--- config.mk ---
export PLATFORM = asap7
export DESIGN_NAME = voice_wave_player
export DESIGN_NICKNAME = d
export VERILOG_FILES = /design/src/rtl/voice_pkg.sv /design/src/rtl/voice_wave_bank.sv /design/src/rtl/voice_wave_player.sv
export SDC_FILE = /design/constraint.sdc
export NUM_CORES = 1
export LEC_CHECK = 0
export BUFFER_PORTS_ARGS = -buffer_cell BUFx2_ASAP7_75t_R
export CAP_MARGIN = 20
export CORE_MARGIN = 1.5
export CORE_UTILIZATION = 57
export CORNER = TC
export DETAILED_ROUTE_END_ITERATION = 12
export PLACE_DENSITY = 0.79
export SLEW_MARGIN = 20
export SYNTH_ARGS = -nofsm -noshare
export SYNTH_HDL_FRONTEND = slang
export SYNTH_HIERARCHICAL = 1
export SYNTH_MINIMUM_KEEP_SIZE = 0
export SYNTH_SLANG_ARGS = --single-unit
--- constraint.sdc ---
# times in ps, capacitances in fF
create_clock -name i_clk -period 530 [get_ports i_clk]
set_input_delay 106 -clock i_clk [delete_from_list [all_inputs] [get_ports i_clk]]
set_output_delay 106 -clock i_clk [all_outputs]
set_load 0.5 [all_outputs]
--- src/rtl/voice_pkg.sv ---
// Shared constants and fill-FSM encoding for the voice wave player.
package voice_pkg;

  localparam int DATA_WIDTH = 16;
  localparam int WAVE_SIZE  = 32;
  localparam int CLS_HOLD   = 8;

  // One-hot, 8 bits wide to match the other voice-path FSMs.
  typedef enum logic [7:0] {
    FILL_IDLE  = 8'b0000_0001,
    FILL_FILL  = 8'b0000_0010,
    FILL_FLUSH = 8'b0000_0100
  } fill_state_e;

endpackage

--- src/rtl/voice_wave_bank.sv ---
// Ping-pong sample store: 2*WAVE_SIZE words, one write port, one registered read port.
module voice_wave_bank #(
  parameter int DW = 16,
  parameter int AW = 6
) (
  input  logic          clk_i,
  input  logic          rst_n_i,
  input  logic          we_i,
  input  logic [AW-1:0] waddr_i,
  input  logic [DW-1:0] wdata_i,
  input  logic          re_i,
  input  logic [AW-1:0] raddr_i,
  output logic [DW-1:0] rdata_o
);

  logic [DW-1:0] mem_q [2**AW];

  always_ff @(posedge clk_i) begin
    if (we_i) mem_q[waddr_i] <= wdata_i;
  end

  // The output register only moves on a read, so it naturally holds the last played sample.
  always_ff @(posedge clk_i or negedge rst_n_i) begin
    if (!rst_n_i)  rdata_o <= '0;
    else if (re_i) rdata_o <= mem_q[raddr_i];
  end

endmodule

--- src/rtl/voice_wave_player.sv ---
// Requests waves from the SDRAM voice FIFO into a ping-pong buffer and plays one sample per tick.
// Build option: VOICE_HOLD_LAST_EN repeats the last played sample on underrun instead of silence.
module voice_wave_player
  import voice_pkg::*;
#(
  parameter int WAVE_SIZE  = voice_pkg::WAVE_SIZE,
  parameter int DATA_WIDTH = voice_pkg::DATA_WIDTH,
  parameter int CLS_HOLD   = voice_pkg::CLS_HOLD
) (
  input  logic                  i_clk,
  input  logic                  i_rst_n,
  output logic                  o_rd,
  output logic                  o_cls_raddr,
  input  logic [DATA_WIDTH-1:0] i_rd_data,
  input  logic                  i_rd_ef,
  input  logic                  i_rd_done,
  input  logic                  i_flush,
  input  logic                  i_sample_tick,
  output logic [DATA_WIDTH-1:0] o_sample,
  output logic                  o_sample_vld,
  output logic                  o_underrun,
  output logic                  o_err,
  output fill_state_e           o_dbg_state
);

  localparam int AW = $clog2(WAVE_SIZE);
  localparam int CW = AW + 1;
  localparam int HW = $clog2(CLS_HOLD) + 1;
  localparam logic [CW-1:0] WS_C      = CW'(WAVE_SIZE);
  localparam logic [AW-1:0] IDX_LAST  = AW'(WAVE_SIZE - 1);
  localparam logic [HW-1:0] HOLD_LAST = HW'(CLS_HOLD - 1);
`ifdef VOICE_HOLD_LAST_EN
  localparam bit HOLD_LAST_EN = 1'b1;
`else
  localparam bit HOLD_LAST_EN = 1'b0;
`endif

  fill_state_e     state_q, state_d;
  logic [CW-1:0]   cnt_q, cnt_d;
  logic [AW-1:0]   idx_q, idx_d;
  logic [HW-1:0]   hold_q, hold_d;
  logic [1:0]      full_q, full_d;
  logic            wr_bank_q, wr_bank_d, rd_bank_q, rd_bank_d;
  logic            rd_q, rd_d, cls_q, cls_d, err_q, err_d;
  logic            vld_q, vld_d, udr_q, udr_d, show_q, show_d, have_last_q, have_last_d;
  logic            we, re;
  logic [DATA_WIDTH-1:0] ram_rdata;

  always_comb begin
    state_d     = state_q;
    cnt_d       = cnt_q;
    idx_d       = idx_q;
    hold_d      = hold_q;
    full_d      = full_q;
    wr_bank_d   = wr_bank_q;
    rd_bank_d   = rd_bank_q;
    rd_d        = rd_q;
    cls_d       = cls_q;
    err_d       = err_q;
    vld_d       = 1'b0;
    udr_d       = 1'b0;
    show_d      = show_q;
    have_last_d = have_last_q;
    we          = 1'b0;
    re          = 1'b0;

    case (state_q)
      FILL_IDLE: begin
        if (!full_q[wr_bank_q]) begin
          state_d = FILL_FILL;
          rd_d    = 1'b1;
          cnt_d   = '0;
        end
      end
      FILL_FILL: begin
        if (i_rd_ef) begin
          if (cnt_q < WS_C) begin
            we    = 1'b1;
            cnt_d = cnt_q + 1'b1;
          end else begin
            err_d = 1'b1;
          end
        end
        // A word arriving with done is counted before the length check.
        if (i_rd_done) begin
          full_d[wr_bank_q] = 1'b1;
          wr_bank_d         = ~wr_bank_q;
          rd_d              = 1'b0;
          state_d           = FILL_IDLE;
          if (cnt_d != WS_C) err_d = 1'b1;
        end
      end
      FILL_FLUSH: begin
        if (hold_q == HOLD_LAST) begin
          state_d = FILL_IDLE;
          cls_d   = 1'b0;
        end else begin
          hold_d = hold_q + 1'b1;
        end
      end
      default: state_d = FILL_IDLE;
    endcase

    // Fill only ever targets the bank not being played, so the two full_d updates never collide.
    if (i_sample_tick) begin
      vld_d = 1'b1;
      if (state_q == FILL_FLUSH || i_flush) begin
        udr_d  = 1'b1;
        show_d = 1'b0;
      end else if (full_q[rd_bank_q]) begin
        re          = 1'b1;
        show_d      = 1'b1;
        have_last_d = 1'b1;
        if (idx_q == IDX_LAST) begin
          idx_d             = '0;
          full_d[rd_bank_q] = 1'b0;
          rd_bank_d         = ~rd_bank_q;
        end else begin
          idx_d = idx_q + 1'b1;
        end
      end else begin
        udr_d  = 1'b1;
        show_d = 1'b0;
      end
    end

    if (i_flush) begin
      state_d = FILL_FLUSH;
      hold_d  = '0;
      rd_d    = 1'b0;
      cls_d   = 1'b1;
      we      = 1'b0;
    end
    if (i_flush || state_q == FILL_FLUSH) begin
      full_d      = '0;
      idx_d       = '0;
      cnt_d       = '0;
      rd_bank_d   = 1'b0;
      wr_bank_d   = 1'b0;
      err_d       = 1'b0;
      have_last_d = 1'b0;
    end
  end

  always_ff @(posedge i_clk or negedge i_rst_n) begin
    if (!i_rst_n) begin
      state_q     <= FILL_IDLE;
      cnt_q       <= '0;
      idx_q       <= '0;
      hold_q      <= '0;
      full_q      <= '0;
      wr_bank_q   <= 1'b0;
      rd_bank_q   <= 1'b0;
      rd_q        <= 1'b0;
      cls_q       <= 1'b0;
      err_q       <= 1'b0;
      vld_q       <= 1'b0;
      udr_q       <= 1'b0;
      show_q      <= 1'b0;
      have_last_q <= 1'b0;
    end else begin
      state_q     <= state_d;
      cnt_q       <= cnt_d;
      idx_q       <= idx_d;
      hold_q      <= hold_d;
      full_q      <= full_d;
      wr_bank_q   <= wr_bank_d;
      rd_bank_q   <= rd_bank_d;
      rd_q        <= rd_d;
      cls_q       <= cls_d;
      err_q       <= err_d;
      vld_q       <= vld_d;
      udr_q       <= udr_d;
      show_q      <= show_d;
      have_last_q <= have_last_d;
    end
  end

  voice_wave_bank #(
    .DW(DATA_WIDTH),
    .AW(AW + 1)
  ) u_bank (
    .clk_i   (i_clk),
    .rst_n_i (i_rst_n),
    .we_i    (we),
    .waddr_i ({wr_bank_q, cnt_q[AW-1:0]}),
    .wdata_i (i_rd_data),
    .re_i    (re),
    .raddr_i ({rd_bank_q, idx_q}),
    .rdata_o (ram_rdata)
  );

  assign o_rd         = rd_q;
  assign o_cls_raddr  = cls_q;
  assign o_err        = err_q;
  assign o_sample_vld = vld_q;
  assign o_underrun   = udr_q;
  assign o_dbg_state  = state_q;
  assign o_sample     = (show_q || (HOLD_LAST_EN && have_last_q)) ? ram_rdata : '0;

endmodule
==> results of run 1 <==
what timing repair did:
action | 4_1_cts | 5_1_grt
setup endpoints to repair | 0 | 0
endpoints found under the hold margin | 1 | 0
hold buffers | 1 | 0
gates resized for setup | 0 | 0
cells in the final DEF (no fill, tap or decap), types with 7 or more instances in the layout:
| master | count |
|---|---|
| INVx3 | 7 |
| BUFx8 | 7 |
| AOI211x1 | 18 |
| OR4x1 | 108 |
| OR3x1 | 54 |
| OA21x2 | 112 |
| NOR2x1 | 1052 |
| NAND2x1 | 477 |
| DFFHQNx1 | 1024 |
| TIEHIx1 | 44 |
| INVx1 | 502 |
| AOI21x1 | 9 |
| BUFx6f | 64 |
| BUFx16f | 53 |
| BUFx4f | 8 |
| AND3x1 | 60 |
| OA211x2 | 484 |
| AO21x1 | 1109 |
| AND4x1 | 20 |
| BUFx10 | 13 |
| BUFx2 | 68 |
| DFFASRHQNx1 | 44 |
| BUFx3 | 77 |
| OA222x2 | 10 |
| INVx2 | 7 |
| OR2x2 | 32 |
| AND2x2 | 102 |
cell families (layout without fill, tap and decap cells):
| family | count (synthesis) | in the layout | synth area share [%] |
|---|---|---|---|
| buffers and inverters | 1049 | 816 | 8.708 |
| other | 3 | 49 | 0.01818 |
| AO/OA/AOI/OAI | 1761 | 1761 | 24.05 |
| flip-flops | 1068 | 1068 | 43.68 |
| AND/OR/NAND/NOR | 1909 | 1909 | 23.42 |
| XOR/XNOR | 6 | 6 | 0.1333 |
routing by layer:
metal	part of all wire [%]	routed length (um)
M7	0	0
M6	0	0
M5	1.3	201
M4	12	1902
M3	48	7356
M2	38	5866
power by group through the flow:
stage | Sequential, uW | Clock, uW | Combinational, uW
floorplan | 2460 | 0 | 128
global placement | 2470 | 0 | 150
detailed placement | 2470 | 0 | 151
CTS | 2390 | 1630 | 152
global route | 2380 | 1700 | 162
finish | 2380 | 1630 | 155
critical path: stages (launching register included):
cell and delay [ps]:
DFFASRHQNx1 78, INVx4 28, BUFx10 52, OA211x2 118, AOI211x1 18, OR3x1 30
AND4x1 34, OA222x2 34
path summary, 6_finish.rpt:
kind                           start                  to  slack (ps)  depth (start not counted)
max                         idx_q[1]  u_bank/rdata_o[15]          -1                          7
min                          i_flush                o_rd          16                          2
max reg2reg                 idx_q[1]  u_bank/rdata_o[15]          -1                          7
min reg2reg                hold_q[0]           hold_q[0]          66                          1
max in group asynchronous    i_rst_n      o_dbg_state[0]         409                          1
min in group asynchronous    i_rst_n                o_rd          32                          1
flip-flops by register name (all words and copies together), names as in the netlist:
name	count
cnt_q	6
full_q	2
hold_q	4
idx_q	5
o_cls_raddr	1
o_dbg_state	3
o_err	1
o_rd	1
o_sample_vld	1
o_underrun	1
rd_bank_q	1
show_q	1
u_bank/mem_q	1024
u_bank/rdata_o	16
wr_bank_q	1
through the flow:
step                      instance area [sq um]  cells
after floorplan                           723.8   5842
after global placement                    714.3   5830
after detailed placement                  714.3   5830
after CTS                                 736.4   5931
after global routing                      737.9   5937
final                                     737.9   5937
layout make-up:
| class | count | area, sq um |
|---|---|---|
| well taps | 328 | 9.564 |
| fillers | 6177 | 518.9 |
| flip-flops and latches | 1068 | 315.3 |
| multi-input cells | 3676 | 343.5 |
| repair buffers | 200 | 22.42 |
| clock buffers | 92 | 20.94 |
| inverters | 516 | 22.92 |
| tie cells | 49 | 2.143 |
| clock inverters | 8 | 1.050 |
==> metrics, run 1 <==
outcome finished with violations; violated checks max-slew violations, negative setup slack; vias in the first global route roughly 41000; Flop pwr share around 57%; Starting Density around 57%; num rows between 100 and 150; grt ovf 0; leakage power 0.7367 uW; proportion of netlist area held by the largest area contributor 41.37%; CTS sink cnt 1068; critical path data arrival time between 600 and 700 ps; Max-Cap Viols 0; Num CTS Buffers between 50 and 60; GRT Util Overall approximately an eighth; detailed placer's ending HPWL 9627 um; top cells by area, synth DFFHQNx1, AO21x1, NOR2x1; postcts setup bufs 0; final setup margin -1.175 ps; final max-slew violation count 38; drt drc 0; syn avg cell area around 0.12 sq um; top_reg_cell synth DFFHQNx1; global placer's final weighted congestion between 0.5 and 0.6; Final period util 100.2%; unrepaired setup endpoints after global routing no; First-pass DRT Iterations 4; Clock power frac 39.1%; Power Density 5658 mW/mm^2; M2 Use GR 29.63%; setup_tns -1.175 ps; Core ar. between 0.001 and 0.0015 sq mm; final hold vios 0; critical path class register to register; worst-case vdd ir drop 3.404 mV; Netlist cell types 40; Clock Path Buffers 3; Iteration-0 DRC Markers 1304; average vias per placed instance 8.040; synthesized cell area 721.8 sq um; count leader, synth AO21x1; total power 4174 uW; share of post-route cells with drive strength above 1 19.02%; largest net degree at the start of global routing between 100 and 150; post-layout min period 531.2 ps; Global Route M3 Usage 24.43%; combinational cell fraction of total power around 3.7%; die width slightly below 40 um; Seq/Total Area, Yosys 43.68%; Detail Route Antenna Nets 0; Root Driver BUFx8; die area 0.001489 sq mm; crit path max fanout between 100 and 150; CTS tree built; Ant. Diodes 0; Core Util, Final 58.71%; FMAX 1883 MHz; pre-CTS setup slack 60.36 ps; Switching Fraction about 22%; M4 Usage GRT under 10%; WL final between 15000 and 20000 um; area leader, netlist DFFHQNx1; Worst-Margin Slew 369.8 ps; Syn Inst Count 5796; vias 47730; I/O pin total 51; final hold slack 15.67 ps; endpoints failing setup 1; Total Nets Final ~5600; clock latency on the worst-skew pair 113 ps; Avg WL per Cell 2.581 um; Slew headroom -15.56%; clock-pin transition on the worst setup and hold timing paths 17 ps; skew final 14.23 ps; Async S/R FF share, synth a little over 4%; port bufs 45; Most Crowded Layer GR M2; Critical Path Sink Type register; Worst EP required a little over 600 ps; first-pass GRT wire length 22930 um; Psw 928.3 uW; die span in y just under 40 um; Pint 3245 uW; top post-synthesis cells by count AO21x1, NOR2x1, DFFHQNx1; Min-Delay Path Class input pin to register; Yosys reg bits around 1100; Yosys warning count 33; crit start category register; Layout area overhead 2.224%; H-tree levels 2
Power figures use the tool's default switching activity.
==> run 2, diff against run 1 <==
--- a/config.mk
+++ b/config.mk
@@ -10,6 +10,7 @@
 export CORE_MARGIN = 1.5
 export CORE_UTILIZATION = 57
 export CORNER = TC
+export CTS_BUF_LIST = BUFx8_ASAP7_75t_R
 export DETAILED_ROUTE_END_ITERATION = 12
 export PLACE_DENSITY = 0.79
 export SLEW_MARGIN = 20
==> run 2 against run 1 <==
Effect of this change: the flow finishes with violations (max-slew violations); wire length rose by 0.99%; combinational power about the same; power rose by 5.5%; final cell count grew 1.9%; clock power is 13% higher; clock-buffer cell count is 63 higher; via count increased by 0.79%; flip-flop and latch count unchanged; critical path depth did not move; non-clock buffer count is the same; clock skew shrank 3.6 ps; sequential share of layout area fell by 0.48 points; critical endpoint unchanged; largest power group unchanged.
==> metrics, run 2 (synthesis gave the netlist of run 1 again) <==
Worst EP required 615 ps (-8 ps); postcts setup bufs 0 (unchanged); clock latency on the worst-skew pair 106 ps (-7 ps); average vias per placed instance 7.953 (-1.1%); critical path data arrival time 601 ps (-23 ps); vias 48110 (+0.79%); final hold vios 0 (unchanged); num rows 131 (unchanged); endpoints failing setup 0 (-1); Final period util 97.34% (-2.9 points); CTS sink cnt 1068 (unchanged); first-pass GRT wire length 23170 um (+1.1%); setup_tns 0 ps (+1.175 ps); Worst-Margin Slew 341.0 ps (-28.74 ps); largest net degree at the start of global routing 135 (unchanged); Ant. Diodes 0 (unchanged); Worst path max stage delay 112 ps (-5 ps); die area 0.001489 sq mm (unchanged); WL final 15480 um (+0.99%); crit path max fanout 134 (unchanged); Starting Density 57.43% (unchanged); Critical Path Slowest Stage Cell OA211x2; post-layout min period 515.9 ps (-15.25 ps); leading cell types in the layout, fill and taps excluded AO21x1, NOR2x1, DFFHQNx1; top flop regs u_bank/mem_q x1024, u_bank/rdata_o x16, cnt_q x6; crit start category register; WHS Path Cells 2 (unchanged); vias in the first global route 42030 (+1.7%); max FFs per register 1024 (unchanged); worst-case vdd ir drop 2.702 mV (-21%); Layout area overhead 3.386%; leakage power 0.7434 uW (+0.91%); CTS tree built; final max-slew violation count 22 (-42%); GRT Util Overall 12.12% (+0.17 points); detailed placer's ending HPWL 9627 um (unchanged); drt drc 0 (unchanged); Fill cells 6167 (-0.16%); total power 4402 uW (+5.5%); skew final 10.64 ps (-3.582 ps); Total Nets Final 5653 (+1.2%); Reg with most FFs u_bank/mem_q; Avg WL per Cell 2.559 um (-0.88%); die span in y 38.59 um (unchanged); share of post-route cells with drive strength above 1 20.00% (+0.97 points); CP Cell Sequence INVx4 > BUFx10 > OA211x2 > AOI211x1 > OR3x1 > AND4x1 > OA222x2; H-tree levels 3 (+1); grt ovf 0 (unchanged); violated checks max-slew violations; port bufs 45 (unchanged); Max-Cap Viols 0 (unchanged); Detail Route Antenna Nets 0 (unchanged); FMAX 1938 MHz (+3.0%); I/O pin total 51 (unchanged); Worst R2R Path Depth 7 (unchanged); final setup margin 14.08 ps (+15.25 ps); unrepaired setup endpoints after global routing no; Slew headroom -6.578% (+9.0 points); die width 38.59 um (unchanged); Num CTS Buffers 120 (+120%); global placer's final weighted congestion 0.5847 (unchanged); leading cell type in the layout, fill and taps excluded AO21x1; outcome finished with violations; Clock Path Buffers 3 (unchanged); Critical Path Sink Type register; clock-pin transition on the worst setup and hold timing paths 17 ps (about the same); Power Density 5899 mW/mm^2 (+4.3%); pre-CTS setup slack 60.36 ps (unchanged); Min-Delay Path Class input pin to register; Root Driver BUFx8; Core ar. 0.001257 sq mm (unchanged); First-pass DRT Iterations 5 (+1); critical path class register to register; Iteration-0 DRC Markers 1382 (+6.0%)
[run 2: where the power goes]
part           internal [uW]  switching (uW)  total (uW)
combinational           60.6            94.2         155
sequential              2380            14.8        2390
clock                   1010             846        1850
[run 2: layout make-up]
cell class | instances | area (sq um) | share of cell area (%)
Sequential cell | 1068 | 315.3 | 42.25
Inverter | 516 | 22.92 | 3.071
Tie cell | 49 | 2.143 | 0.2872
Clock inverter | 57 | 3.251 | 0.4357
Clock buffer | 155 | 27.12 | 3.634
Tap cell | 328 | 9.564 | 1.282
Multi-Input combinational cell | 3676 | 343.5 | 46.04
Timing Repair Buffer | 200 | 22.42 | 3.005
[run 2: worst paths after layout]
| path | to | from | slack [ps] |
|---|---|---|---|
| max | u_bank/rdata_o[15] | idx_q[1] | 14 |
| min in group asynchronous | o_rd | i_rst_n | 40 |
| min | o_sample_vld | i_sample_tick | 23 |
| max in group asynchronous | o_dbg_state[0] | i_rst_n | 405 |
| min reg2reg | hold_q[0] | hold_q[0] | 66 |
| max reg2reg | u_bank/rdata_o[15] | idx_q[1] | 14 |
[run 2: critical path, delay by kind of cell, from the launching register on]
kind            cells  cell delay (ps)
simple gates        2               66
buf+inv             2               79
flops               1               78
compound gates      3              164
[run 2: routing by layer]
layer	track usage [%]	routed length, um	vias to the layer above	share of wire [%]
M4	3.215	1982	228	13
M6	0	3	0	0.019
M1	-	-	18740	-
M2	29.69	5871	26270	38
M3	24.32	7362	2866	48
M5	1.872	258	4	1.7
M7	0	0	-	0
[run 2: through the flow]
step	util [%]	hold WS [ps]	instances	cell area (sq um)
CTS	59.26	11.14	6043	744.8
detailed placement	56.84	67.00	5830	714.3
floorplan	-	62.29	5842	723.8
global route	59.38	10.99	6049	746.2
finish	59.38	23.22	6049	746.2
global placement	56.84	66.40	5830	714.3
[run 2: what timing repair did]
item	CTS	global route
hold buffers	1	0
hold endpoints to repair	1	0
resized for setup	0	0
==> run 3, diff against run 2 <==
--- a/config.mk
+++ b/config.mk
@@ -12,7 +12,7 @@
 export CORNER = TC
 export CTS_BUF_LIST = BUFx8_ASAP7_75t_R
 export DETAILED_ROUTE_END_ITERATION = 12
-export PLACE_DENSITY = 0.79
+export PLACE_DENSITY = 0.82
 export SLEW_MARGIN = 20
 export SYNTH_ARGS = -nofsm -noshare
 export SYNTH_HDL_FRONTEND = slang
==> constraint.sdc (replaced) <==
# times in ps, capacitances in fF
create_clock -name i_clk -period 420 [get_ports i_clk]
set_input_delay 84 -clock i_clk [delete_from_list [all_inputs] [get_ports i_clk]]
set_output_delay 84 -clock i_clk [all_outputs]
set_load 0.5 [all_outputs]
==> run 3 against run 2 <==
Effect of this change: the flow finishes with violations (negative setup slack); hold slack got worse by 11 ps; register-to-register slack worse by 17 ps; flip-flop and latch count unchanged; power increased by 25%; global-route usage is 0.16 points higher; clock skew down 1.4 ps; die area unchanged; design area up 0.77%; clock-buffer cell count decreased by 7; combinational power increased by 28%; first-iteration DRC count is 2.7% higher; wire length is 1.1% higher.
==> metrics, run 3 (synthesis gave the netlist of run 1 again) <==
global placer's final weighted congestion 0.6073 (+3.9%); first-pass GRT wire length 23470 um (+1.3%); post-layout min period 422.9 ps (-93.06 ps); crit path max fanout 39 (-71%); leading cell type in the layout, fill and taps excluded AO21x1; Min-Delay Path Class input pin to register; die area 0.001489 sq mm (unchanged); Core ar. 0.001257 sq mm (unchanged); Total Nets Final 5703 (+0.88%); Reg with most FFs u_bank/mem_q; critical path data arrival time 517 ps (-84 ps); vias in the first global route 42790 (+1.8%); WL final 15640 um (+1.1%); I/O pin total 51 (unchanged); leakage power 0.7602 uW (+2.3%); Worst EP required 514 ps (-101 ps); max FFs per register 1024 (unchanged); Slew headroom 28.64% (+35 points); critical path class register to register; skew final 9.272 ps (-1.373 ps); Power Density 7321 mW/mm^2 (+24%); Num CTS Buffers 119 (-0.83%); average vias per placed instance 8.065 (+1.4%); vias 49240 (+2.3%); leading cell types in the layout, fill and taps excluded AO21x1, NOR2x1, DFFHQNx1; die span in y 38.59 um (unchanged); Final period util 100.7% (+3.3 points); die width 38.59 um (unchanged); CTS tree built; worst-case vdd ir drop 3.518 mV (+30%); Worst-Margin Slew 228.3 ps (-112.7 ps); unrepaired setup endpoints after global routing no; Ant. Diodes 0 (unchanged); Max-Cap Viols 0 (unchanged); grt ovf 0 (unchanged); clock latency on the worst-skew pair 105 ps (about the same); final max-slew violation count 0 (-100%); Root Driver BUFx8; GRT Util Overall 12.28% (+0.16 points); top flop regs u_bank/mem_q x1024, u_bank/rdata_o x16, cnt_q x6; CTS sink cnt 1068 (unchanged); violated checks negative setup slack; Avg WL per Cell 2.562 um (+0.13%); Critical Path Sink Type register; outcome finished with violations; H-tree levels 3 (unchanged); Clock Path Buffers 3 (unchanged); Detail Route Antenna Nets 0 (unchanged); FMAX 2365 MHz (+22%); Worst path max stage delay 73 ps (-40 ps); port bufs 45 (unchanged); Fill cells 6154 (-0.21%); Starting Density 57.43% (unchanged); drt drc 0 (unchanged); share of post-route cells with drive strength above 1 20.50% (+0.50 points); Layout area overhead 4.177%; final setup margin -2.860 ps (-16.94 ps); final hold vios 0 (unchanged); detailed placer's ending HPWL 9948 um (+3.3%); endpoints failing setup 2 (+2); Critical Path Slowest Stage Cell DFFASRHQNx1; crit start category register; largest net degree at the start of global routing 65 (-52%); CP Cell Sequence INVx4 > BUFx6f > BUFx6f > NAND2x1 > OA211x2 > OA21x2 > OR4x1 > AND3x1 > OA33x2 > OA21x2; pre-CTS setup slack 15.85 ps (-44.51 ps); Core Util, Final 59.83% (+0.45 points); clock-pin transition on the worst setup and hold timing paths 16 ps (about the same); Iteration-0 DRC Markers 1420 (+2.7%); First-pass DRT Iterations 5 (unchanged); num rows 131 (unchanged)
-- run 3: changes by cell type in the layout (fill, tap and decap cells not counted) --
| cell | change |
|---|---|
| BUFx16f | -2 |
| INVx2 | -5 |
| BUFx8 | -7 |
| INVx5 | +1 |
| CKINVDCx6p67 | -1 |
| INVx1 | +16 |
| INVx4 | +1 |
| BUFx10 | +2 |
| BUFx12f | -2 |
| BUFx6f | +49 |
| BUFx3 | +1 |
| BUFx2 | +3 |
-- run 3: repair_timing --
item                                    4_1_cts  5_1_grt
setup buffers                                 0        2
endpoints found under the hold margin         8        0
endpoints found under the setup margin        0        4
hold buffers                                  4        0
resized for setup                             0        2
-- run 3: critical path: cells and delay by family, from the launching register on --
family	cells	cell delay, ps
buffers and inverters	3	94
AOI/OAI and AO/OA	4	128
and+or+nand+nor	3	79
DFF	1	73
-- run 3: path summary, 6_finish.rpt --
| kind | startpoint | end | slack, ps | cells past startpoint |
|---|---|---|---|---|
| worst max-delay path | idx_q[0] | u_bank/rdata_o[13] | -3 | 10 |
| worst min-delay path | i_rd_done | o_dbg_state[1] | 13 | 3 |
| worst max register to register | idx_q[0] | u_bank/rdata_o[13] | -3 | 10 |
| worst min register to register | hold_q[0] | hold_q[0] | 66 | 1 |
| max in group asynchronous | i_rst_n | wr_bank_q | 315 | 3 |
| min in group asynchronous | i_rst_n | o_cls_raddr | 15 | 2 |
-- run 3: where the power goes --
| group | total [uW] | switching (uW) | internal (uW) |
|---|---|---|---|
| Combinational | 199 | 121 | 77.3 |
| Sequential | 3020 | 17.9 | 3000 |
| Clock | 2290 | 1070 | 1220 |
-- run 3: per-stage QoR --
| step | hold WS [ps] | power, uW | area, sq um | TNS [ps] | cells |
|---|---|---|---|---|---|
| after CTS | 0.6385 | 5503 | 751.7 | 0 | 6103 |
| final | 12.52 | 5505 | 751.9 | -5.390 | 6105 |
| after floorplan | 57.33 | 3270 | 723.8 | 0 | 5842 |
| after global placement | 65.24 | 3305 | 722.0 | 0 | 5882 |
| after detailed placement | 66.83 | 3307 | 722.0 | 0 | 5882 |
| after global routing | 3.393 | 5606 | 751.9 | 0 | 6105 |
-- run 3: layer usage --
metal	vias to the layer above	global-route usage [%]	wire length, um
M4	304	3.295	2377
M1	18850	-	-
M2	26560	30.36	5646
M7	-	0	0
M6	0	0	20
M3	3511	24.34	7312
M5	10	1.951	284
-- run 3: cell type report --
class                   instances  area [sq um]  area share (%)
multi-input cells            3676         343.5           45.69
clock inverters                69         3.499          0.4654
clock buffers                 148         25.89           3.444
repair buffers                251         29.12           3.872
well taps                     328         9.564           1.272
tie cells                      49         2.143          0.2850
inverters                     516         22.92           3.048
flip-flops and latches       1068         315.3           41.93
